==> src/rtl/core_sequencer.sv <==
// core_sequencer: multi-cycle FETCH/DECODE/EXECUTE/WRITEBACK control for the
// ID / Reg_File / EXE datapath. Owns pc, the instruction register and the
// retired-instruction counter; fetches over a simple req/ack handshake.
//
//  state     | meaning
//  ----------+-------------------------------------------------------------
//  IDLE      | wait for start pulse
//  FETCH     | imem_req high until imem_ack; capture imem_rdata into instr
//  DECODE    | ID settles from instr; halt here ends the program
//  EXECUTE   | EXE settles
//  WRITEBACK | single register-file commit, pc update, retired count
//  HALTED    | parked; only reset leaves
module core_sequencer #(
    parameter int                  PC_WIDTH = 32,
    parameter logic [PC_WIDTH-1:0] RESET_PC = '0,
    parameter int unsigned         PC_STEP  = 4
) (
    input  logic                clk,
    input  logic                rst,
    input  logic                start,
    output logic                imem_req,
    output logic [PC_WIDTH-1:0] imem_addr,
    input  logic                imem_ack,
    input  logic [31:0]         imem_rdata,
    output logic [31:0]         instr,
    input  logic                id_write_enable,
    output logic                rf_write_enable,
    input  logic                halt,
    input  logic                branch_taken,
    input  logic [PC_WIDTH-1:0] branch_target,
    output logic [PC_WIDTH-1:0] pc,
    output logic [2:0]          state,
    output logic                busy,
    output logic [31:0]         retired
);

    typedef enum logic [2:0] {
        S_IDLE      = 3'd0,
        S_FETCH     = 3'd1,
        S_DECODE    = 3'd2,
        S_EXECUTE   = 3'd3,
        S_WRITEBACK = 3'd4,
        S_HALTED    = 3'd5
    } state_t;

    state_t state_q;
    state_t state_nxt;

    localparam logic [PC_WIDTH-1:0] PC_INC = PC_WIDTH'(PC_STEP);

    assign state     = state_q;
    assign imem_addr = pc;

    // State register plus the datapath registers it controls.
    always_ff @(posedge clk) begin
        if (rst) begin
            state_q <= S_IDLE;
            pc      <= RESET_PC;
            instr   <= '0;
            retired <= '0;
        end else begin
            state_q <= state_nxt;
            if (state_q == S_FETCH && imem_ack) begin
                instr <= imem_rdata;
            end
            if (state_q == S_WRITEBACK) begin
                pc      <= branch_taken ? branch_target : pc + PC_INC;
                retired <= retired + 32'd1;
            end
        end
    end

    // Next-state decode and per-state outputs; unused codes recover to IDLE.
    always_comb begin
        state_nxt       = state_q;
        imem_req        = 1'b0;
        rf_write_enable = 1'b0;
        busy            = 1'b0;
        case (state_q)
            S_IDLE: begin
                if (start) state_nxt = S_FETCH;
            end
            S_FETCH: begin
                imem_req = 1'b1;
                busy     = 1'b1;
                if (imem_ack) state_nxt = S_DECODE;
            end
            S_DECODE: begin
                busy      = 1'b1;
                state_nxt = halt ? S_HALTED : S_EXECUTE;
            end
            S_EXECUTE: begin
                busy      = 1'b1;
                state_nxt = S_WRITEBACK;
            end
            S_WRITEBACK: begin
                busy            = 1'b1;
                rf_write_enable = id_write_enable;
                state_nxt       = S_FETCH;
            end
            S_HALTED: begin
                state_nxt = S_HALTED;
            end
            default: begin
                state_nxt = S_IDLE;
            end
        endcase
    end

endmodule

==> config.mk <==
export PLATFORM = ihp-sg13g2
export DESIGN_NAME = core_sequencer
export DESIGN_NICKNAME = d
export VERILOG_FILES = /design/src/rtl/core_sequencer.sv
export SDC_FILE = /design/constraint.sdc
export NUM_CORES = 1
export LEC_CHECK = 0
export BUFFER_PORTS_ARGS = -buffer_cell sg13g2_buf_4
export CORE_ASPECT_RATIO = 0.75
export CORE_MARGIN = 30
export CORE_UTILIZATION = 56
export CTS_CLUSTER_SIZE = 6
export DETAILED_ROUTE_END_ITERATION = 6
export GPL_ROUTABILITY_DRIVEN = 0
export PLACE_DENSITY = 0.88
export SYNTH_ARGS = -nofsm -noshare
export SYNTH_HDL_FRONTEND = slang
export SYNTH_SLANG_ARGS = --single-unit
==> constraint.sdc <==
create_clock -name clk -period 2.1 [get_ports clk]
set_input_delay 0.525 -clock clk [delete_from_list [all_inputs] [get_ports clk]]
set_output_delay 0.525 -clock clk [all_outputs]
set_load 0.005 [all_outputs]
==> flow_summary.json, run 1 <==
{
  "synth_area_um2": 10100,
  "failed_checks": "fanout limit",
  "synthMuxAreaShare_pct": 1.44,
  "layout_min_cycle_time_ps": 1710,
  "relSlewSlack_pct": 84.3,
  "path_max_fanout": 7,
  "drc_errors": 0,
  "yosys.cell_types.count": 34,
  "grt_pass1_vias": 5533,
  "via_count": 5721,
  "dp.final_hpwl_um": 22800,
  "dieWidth_um": 215,
  "htree_levels": 4,
  "synth_compound_area_share_pct": 14.1,
  "ant_nets": 0,
  "multi_input_area_um2": 4380,
  "num_tap_cells": 0,
  "max_cap_viol_count": 0,
  "p_per_area_nw_per_um2": 327,
  "whs_path_depth": 2,
  "holdCritPathClass": "reg2reg",
  "cp-start-kind": "flip-flop",
  "critPathArrivalTime_ps": 1190,
  "grt_pass1_wl_um": 41700,
  "r2r-start": "state[0]",
  "maxSlewViolCount": 0,
  "ff2ff_path_depth": 5,
  "yosys.area.top_type_share_pct": 48.0,
  "critPathCaptureType": "primary output",
  "hold_viol_final": 0,
  "portBuffers": 204,
  "r2r-end": "retired[29]",
  "clk_pin_slew_ps": 30,
  "area_growth_syn_to_layout_pct": 40.6,
  "syn_inst": 664,
  "rows": 30,
  "final_common_cell": "buf_4",
  "io-pin-count": 205,
  "tns_ps": 0,
  "clock-sinks": 99,
  "avgSynthCellArea_um2": 15.2,
  "grt-ovfl-total": 0,
  "drv_fanout": 1,
  "dr.pass1.iters": 5,
  "worstMarginPinSlew_ps": 394,
  "final_cell_mix": "buf_4 (204), dfrbpq_1 (99), tiehi (99), nand2_1 (97), a21oi_1 (73)",
  "crit_required_ps": 1570,
  "diodes": 0,
  "status": "complete, but fails checks",
  "wl_per_cell_um": 29.6,
  "fmax_ghz": 0.584,
  "cts-buffers-inserted": 17,
  "worstHoldEndpoint": "instr[21]",
  "setup.worst_path.class": "reg2out",
  "cts_root_buf": "buf_8",
  "p_leak_nw": 325,
  "regArea_um2": 4850,
  "initial_utilization_pct": 57.7,
  "min_from": "instr[21]",
  "clockBufferDepth": 2,
  "cts-resized-gates": 0,
  "holdBufCountCts": 0,
  "ys_ff_latch": 99,
  "fill_cells": 699,
  "yosys.area.top_type": "dfrbpq_1",
  "finalClockSkew_ps": 7.68,
  "postPlaceCellArea_um2": 13400,
  "ff2ff_setup_slack_ps": 480,
  "grt_max_degree": 17,
  "synth-xor-area-share_pct": 2.30,
  "drive_above_1_share_pct": 23.9,
  "clock_latency_ps": 300,
  "cts_tree": "done",
  "ir_worst_vdd_v": 0.00525,
  "rsz0062_at_grt": "no",
  "post-route-period-util_pct": 81.6,
  "drt-initial-drc-count": 442,
  "die_height_um": 176,
  "yosys_warnings": 1,
  "routed_wl_um": 28500,
  "fin_area_um2": 14200,
  "yosysSeqAreaShare_pct": 48.0,
  "vias_per_cell": 5.93,
  "synth_comb_area_leader": "simple AND/OR/NAND/NOR gates",
  "antenna_found_initial": 0,
  "core_area_um2": 17500,
  "finalSetupViolCount": 0,
  "grt_usage_pct": 9.78,
  "fin_nets": 1024,
  "die_area_um2": 38000,
  "synthTopCellsByArea": "dfrbpq_1 (48%), nand2_1 (7.0%), a21oi_1 (6.5%), buf_1 (4.6%), o21ai_1 (4.2%)",
  "postCtsSetupRepairBufs": 0,
  "synth-simple-area-share_pct": 25.5
}
-- stage by stage --
step	hold slack [ps]	power, W	instances	setup slack, ps	utilization, %
after global placement	289	0.00291	934	560	76.5
after global routing	326	0.00475	964	257	81.1
after floorplan	285	0.00275	762	704	-
after CTS	304	0.00466	964	354	81.1
after detailed placement	293	0.00292	934	495	76.5
final	301	0.00465	964	387	81.1
-- flip-flops by register name, indices dropped and copies added (netlist names) --
signal	flops
retired	32
instr	32
state	3
imem_addr	32
-- routing by layer --
layer / wire, µm / vias up / share of wire [%] / track usage, %
Metal1: - / 2818 / - / -
Metal5: 0 / - / 0 / 0
Metal2: 15200 / 2715 / 53 / 25.1
Metal4: 914 / 0 / 3.2 / 0
Metal3: 12500 / 188 / 44 / 15.0
-- where the power goes --
group / switching, W / internal [W] / total (W)
Clock: 0.000589 / 0.00116 / 0.00175
Combinational: 0.000145 / 0.000143 / 0.000288
Sequential: 0.0000202 / 0.00260 / 0.00262
-- synth_stat cells --
library cell / n
a21o_1: 7
nor3_2: 2
xnor2_1: 10
nor3_1: 17
nand3_1: 30
a221oi_1: 8
inv_1: 20
and4_1: 10
or4_1: 7
a21oi_1: 73
a22oi_1: 12
nor2_2: 2
nand2_1: 97
buf_2: 7
tiehi: 1
nor4_2: 2
nand4_1: 15
nor4_1: 6
xor2_1: 6
buf_4: 6
o21ai_1: 47
and2_1: 14
or2_1: 4
dfrbpq_1: 99
buf_8: 6
mux2_1: 8
nand3b_1: 3
or3_1: 7
nor2_1: 53
inv_2: 1
nand2b_1: 4
buf_1: 64
and3_1: 6
nor2b_1: 10
-- area by class of cell --
type / instances / area share [%]
flip-flops and latches: 99 / 34.1
multi-input cells: 460 / 30.8
repair buffers: 255 / 23.4
clock buffers: 17 / 5.27
tie cells: 99 / 5.05
inverters: 21 / 0.816
clock inverters: 13 / 0.498
-- cell families after synthesis --
kind of cell              count (synthesis)
and+or+nand+nor                         289
AOI/OAI and AO/OA                       147
buffers and inverters                   104
DFF                                      99
xor gates and xnor gates                 16
muxes                                     8
other                                     1
-- how the worst max path moves through the flow --
stage	from	slack [ps]	to
4_1_cts	state[0]	350	rf_write_enable
3_3_place_gp	imem_addr[3]	560	imem_addr[30]
2_1_floorplan	state[0]	700	rf_write_enable
6_report	state[0]	390	rf_write_enable
5_1_grt	state[0]	260	rf_write_enable
3_5_place_dp	imem_addr[3]	490	imem_addr[30]
-- worst max-delay path: stages (launching register included) --
cell and delay, ps:
dfrbpq_1 230, or2_1 180, nor2_1 230, and2_1 150, buf_4 90
Note: power is estimated with default switching activity, not from simulation.
==> run 2: changes to the inputs <==
--- a/config.mk
+++ b/config.mk
@@ -8,11 +8,11 @@
 export BUFFER_PORTS_ARGS = -buffer_cell sg13g2_buf_4
 export CORE_ASPECT_RATIO = 0.75
 export CORE_MARGIN = 30
-export CORE_UTILIZATION = 56
+export CORE_UTILIZATION = 52
 export CTS_CLUSTER_SIZE = 6
 export DETAILED_ROUTE_END_ITERATION = 6
 export GPL_ROUTABILITY_DRIVEN = 0
-export PLACE_DENSITY = 0.88
+export PLACE_DENSITY = 0.82
 export SYNTH_ARGS = -nofsm -noshare
 export SYNTH_HDL_FRONTEND = slang
 export SYNTH_SLANG_ARGS = --single-unit
==> constraint.sdc (replaced) <==
create_clock -name clk -period 1.6 [get_ports clk]
set_input_delay 0.4 -clock clk [delete_from_list [all_inputs] [get_ports clk]]
set_output_delay 0.4 -clock clk [all_outputs]
set_load 0.005 [all_outputs]
==> run 2 against run 1 <==
  * The run still ends with fanout limit unresolved
  * Critical path depth unchanged
  * Worst hold slack got worse by 31 ps
  * Register-to-register slack got worse by 320 ps
  * Sequential share of layout area decreased by 0.50 points
  * Non-clock buffer count increased by 27
  * Combinational power increased by 36%
  * Worst setup slack got worse by 250 ps
  * Sequential power increased by 31%
  * Clock power increased by 30%
  * First-iteration DRC count decreased by 20%
==> flow_summary.json, run 2 (synthesis gave the netlist of run 1 again) <==
{
  "status": "complete, but fails checks",
  "failed_checks": "fanout limit",
  "finalClockSkew_ps": 6.68,
  "use_metal3_pct": 15.2,
  "initial_utilization_pct": 53.8,
  "final_common_cell": "buf_4",
  "dr.pass1.iters": 4,
  "grt_pass1_wl_um": 42900,
  "slowest_stage": "dfrbpq_1",
  "cts-resized-gates": 0,
  "dieWidth_um": 221,
  "die_area_um2": 40000,
  "p_leak_nw": 379,
  "grt-busiest-layer": "Metal2",
  "grt_usage_pct": 9.43,
  "num_tap_cells": 0,
  "htree_levels": 4,
  "drv_fanout": 1,
  "clock_latency_ps": 300,
  "holdBufCountCts": 0,
  "max_cap_viol_count": 0,
  "slowest_delay_ps": 230,
  "crit_required_ps": 1200,
  "ir_worst_vdd_v": 0.00730,
  "via_count": 5610,
  "holdCritPathClass": "in2reg",
  "maxSlewViolCount": 0,
  "layout_setup_ws_ps": 137,
  "grt_util_metal4_pct": 0,
  "wl_per_cell_um": 29.0,
  "routed_wl_um": 28700,
  "final_cell_mix": "buf_4 (204), dfrbpq_1 (99), tiehi (99), nand2_1 (97)",
  "relSlewSlack_pct": 87.1,
  "antenna_found_initial": 0,
  "cp-start-kind": "flip-flop",
  "io-pin-count": 205,
  "core_area_um2": 18800,
  "layout_min_cycle_time_ps": 1460,
  "tns_ps": 0,
  "worstMarginPinSlew_ps": 325,
  "ff2ff_setup_slack_ps": 160,
  "cts_root_buf": "buf_8",
  "drt-initial-drc-count": 352,
  "place_ws_ps": 119,
  "grt_max_degree": 17,
  "finalSetupViolCount": 0,
  "hold_viol_final": 0,
  "portBuffers": 204,
  "clockBufferDepth": 2,
  "setup.worst_path.class": "reg2out",
  "fmax_ghz": 0.684,
  "post-route-period-util_pct": 91.4,
  "gr-usage-metal2_pct": 23.3,
  "whs_ps": 270,
  "critPathCaptureType": "primary output",
  "path_max_fanout": 7,
  "p_per_area_nw_per_um2": 423,
  "vias_per_cell": 5.66,
  "rsz0062_at_grt": "no",
  "die_height_um": 181,
  "rows": 31,
  "diodes": 0,
  "cts_tree": "done",
  "clock-sinks": 99,
  "cts-buffers-inserted": 17,
  "fin_nets": 1051,
  "drive_above_1_share_pct": 23.7,
  "critPathArrivalTime_ps": 1060,
  "drc_errors": 0,
  "postCtsSetupRepairBufs": 0,
  "grt-ovfl-total": 0,
  "grt_pass1_vias": 5750,
  "dp.final_hpwl_um": 24000,
  "ant_nets": 0,
  "area_growth_syn_to_layout_pct": 42.7,
  "path_cells": "or2_1 > nor2_2 > and2_1 > buf_4",
  "clk_pin_slew_ps": 30
}
run 2: changes by cell type in the layout (fill, tap and decap cells not counted):
cell	change
nor3_2	+1
nor2_2	+1
nor3_1	-1
buf_2	+3
buf_1	+24
nor2_1	-1
run 2: worst paths after layout:
check / from / to / cells after the start
setup / recovery: state[0] / rf_write_enable / 4
hold / removal: imem_rdata[27] / instr[27] / 3
setup reg to reg: imem_addr[5] / imem_addr[16] / 6
hold reg to reg: instr[27] / instr[27] / 2
run 2: metrics by stage:
step                power (W)  cells  cell area [µm²]  utilization, %
floorplan             0.00361    762            10800               -
global placement      0.00383    961            13600            72.4
detailed placement    0.00385    961            13600            72.4
CTS                   0.00614    991            14400            76.8
global route          0.00627    991            14400            76.8
finish                0.00611    991            14400            76.8
run 2: cell type report:
cell class              instances  area (µm²)
repair buffers                282        3540
clock buffers                  17         749
flip-flops and latches         99        4850
tie cells                      99         719
fillers                       841        4350
clock inverters                13        70.8
inverters                      21         116
multi-input cells             460        4390
run 2: power breakdown:
| group | total (W) | internal (W) | switching, W |
|---|---|---|---|
| sequential | 0.00343 | 0.00341 | 0.0000227 |
| combinational | 0.000391 | 0.000193 | 0.000199 |
| clock | 0.00228 | 0.00152 | 0.000761 |
run 2: routing by layer:
metal | vias up | wire length (µm) | share of wire (%)
Metal4 | 2 | 793 | 2.8
Metal5 | - | 11 | 0.038
Metal3 | 175 | 13100 | 46
Metal1 | 2890 | - | -
Metal2 | 2543 | 14800 | 52
run 2: worst max-delay path, delay by kind of cell (launching register included):
family	cells	cell delay, ps
buffers and inverters	1	100
flip-flops	1	230
AND/OR/NAND/NOR	3	440
==> run 3: changes to the inputs <==
--- a/config.mk
+++ b/config.mk
@@ -6,13 +6,13 @@
 export NUM_CORES = 1
 export LEC_CHECK = 0
 export BUFFER_PORTS_ARGS = -buffer_cell sg13g2_buf_4
-export CORE_ASPECT_RATIO = 0.75
 export CORE_MARGIN = 30
 export CORE_UTILIZATION = 52
 export CTS_CLUSTER_SIZE = 6
 export DETAILED_ROUTE_END_ITERATION = 6
 export GPL_ROUTABILITY_DRIVEN = 0
 export PLACE_DENSITY = 0.82
+export SETUP_SLACK_MARGIN = 0.3
 export SYNTH_ARGS = -nofsm -noshare
 export SYNTH_HDL_FRONTEND = slang
 export SYNTH_SLANG_ARGS = --single-unit
==> run 3 against run 2 <==
  * The run still ends with fanout limit unresolved
  * Design area rose by 3.7%
  * Sequential cell count did not move
  * Worst hold slack improved by 6.5 ps
  * Sequential power barely moved
  * Register-to-register slack improved by 110 ps
  * Clock power barely moved
  * Utilization rose by 2.2 points
  * First-iteration DRC count rose by 13%
  * Cell count rose by 3.9%
  * Die area fell by 0.43%
  * Power rose by 0.55%
  * Clock skew fell by 1.8 ps
  * Critical path type is now reg2reg
  * Critical endpoint is now retired[22]
  * Largest power group unchanged
==> flow_summary.json, run 3 (synthesis gave the netlist of run 1 again) <==
{
  "status": "complete, but fails checks",
  "failed_checks": "fanout limit",
  "slowest_delay_ps": 250,
  "htree_levels": 4,
  "cts-buffers-inserted": 17,
  "holdBufCountCts": 0,
  "rows": 36,
  "cp-start-kind": "flip-flop",
  "setup.worst_path.class": "reg2reg",
  "drv_fanout": 1,
  "grt-busiest-layer": "Metal2",
  "die_height_um": 199,
  "clock_latency_ps": 290,
  "ir_worst_vdd_v": 0.00830,
  "path_max_fanout": 2,
  "die_area_um2": 39800,
  "clock-sinks": 99,
  "portBuffers": 204,
  "critPathArrivalTime_ps": 1490,
  "stdcell_count": 1030,
  "gr-usage-metal2_pct": 25.5,
  "relSlewSlack_pct": 86.4,
  "drt-initial-drc-count": 398,
  "wl_per_cell_um": 28.2,
  "maxSlewViolCount": 0,
  "cts_root_buf": "buf_8",
  "wl_metal3_um": 11400,
  "finalSetupViolCount": 0,
  "use_metal3_pct": 13.2,
  "grt_util_metal4_pct": 0.234,
  "dr.pass1.iters": 4,
  "utilization_pct": 79.0,
  "grt_usage_pct": 9.38,
  "path_cells": "buf_2 > and4_1 > nand4_1 > or4_1 > buf_1 > buf_1 > or4_1 > a21oi_1",
  "final_cell_mix": "buf_4 (210), tiehi (99), nand2_1 (95), buf_1 (87), a21oi_1 (73)",
  "holdCritPathClass": "in2reg",
  "num_tap_cells": 0,
  "finalClockSkew_ps": 4.83,
  "fin_nets": 1090,
  "grt_max_degree": 17,
  "drc_errors": 0,
  "dp.final_hpwl_um": 22800,
  "vias_per_cell": 5.69,
  "wl_metal2_um": 16500,
  "slowest_stage": "or4_1",
  "worstMarginPinSlew_ps": 341,
  "tns_ps": 0,
  "p_leak_nw": 383,
  "critPathCaptureType": "flip-flop",
  "grt_pass1_wl_um": 42100,
  "cts_tree": "done",
  "io-pin-count": 205,
  "rsz0062_at_grt": "yes",
  "drive_above_1_share_pct": 29.7,
  "clockBufferDepth": 2,
  "post-route-period-util_pct": 82.9,
  "cp_top_family": "simple AND/OR/NAND/NOR gates",
  "grt-ovfl-total": 0,
  "fmax_ghz": 0.754,
  "ant_nets": 0,
  "routed_wl_um": 29000,
  "max_cap_viol_count": 0,
  "antenna_found_initial": 0,
  "hold_viol_final": 0,
  "layout_min_cycle_time_ps": 1330,
  "grt_pass1_vias": 5727,
  "p_per_area_nw_per_um2": 410,
  "dp.cells": 954,
  "diodes": 0,
  "core_area_um2": 18900,
  "initial_utilization_pct": 53.4,
  "timing.critical_path.buf_inv": 3,
  "fill_cells": 736,
  "clk_pin_slew_ps": 30,
  "final_common_cell": "buf_4",
  "via_count": 5859,
  "dieWidth_um": 199,
  "dr_wl_metal4_um": 1070,
  "crit_required_ps": 1760,
  "area_growth_syn_to_layout_pct": 48.0
}
==> run 3: cell count changes in the layout (fill, tap and decap cells not counted), moves of 6 or more <==
cell,delta
dfrbpq_1,-31
dfrbpq_2,+31
buf_2,+16
buf_1,+14
buf_4,+6
==> run 3: path summary, 6_finish.rpt <==
path | from | endpoint | slack, ps | cells after the start
setup / recovery | retired[11] | retired[22] | 270 | 8
hold / removal | imem_rdata[29] | instr[29] | 280 | 3
setup reg to reg | retired[11] | retired[22] | 270 | 8
hold reg to reg | instr[29] | instr[29] | 300 | 2
==> run 3: layer usage <==
layer   share of wire, %  vias up
Metal4               3.7        2
Metal5             0.076        -
Metal2                57     2697
Metal1                 -     2959
Metal3                39      201
==> run 3: layout make-up <==
cell class | instances | area [µm²] | area share [%]
Sequential cell | 99 | 4910 | 32.8
Multi-Input combinational cell | 460 | 4470 | 29.8
Clock inverter | 13 | 70.8 | 0.473
Timing Repair Buffer | 321 | 3940 | 26.3
Tie cell | 99 | 719 | 4.80
Inverter | 21 | 116 | 0.776
Clock buffer | 17 | 749 | 5.01
==> run 3: timing repair <==
action	4_1_cts	5_1_grt
hold endpoints to repair	0	0
endpoints found under the setup margin	66	54
pin swaps	19	24
setup buffers	20	26
gates resized for setup	27	45
==> run 3: worst min-delay path, cell delays in order <==
cell	delay, ps
buf_4	60
nand2_1	30
a21oi_1	40
==> run 3: power breakdown <==
| group | total, W | switching, W | internal [W] |
|---|---|---|---|
| combinational | 0.000404 | 0.000198 | 0.000206 |
| sequential | 0.00344 | 0.0000209 | 0.00341 |
| clock | 0.00230 | 0.000779 | 0.00152 |
| total | 0.00614 | 0.000998 | 0.00514 |
==> run 3: stage by stage <==
stage | hold slack [ps] | area [µm²] | power (W) | worst slack, ps
CTS | 255 | 14600 | 0.00614 | 273
global placement | 290 | 13600 | 0.00383 | 181
finish | 276 | 15000 | 0.00614 | 273
detailed placement | 294 | 13600 | 0.00384 | 99.5
global route | 254 | 15000 | 0.00630 | 213
floorplan | 285 | 10800 | 0.00361 | 319
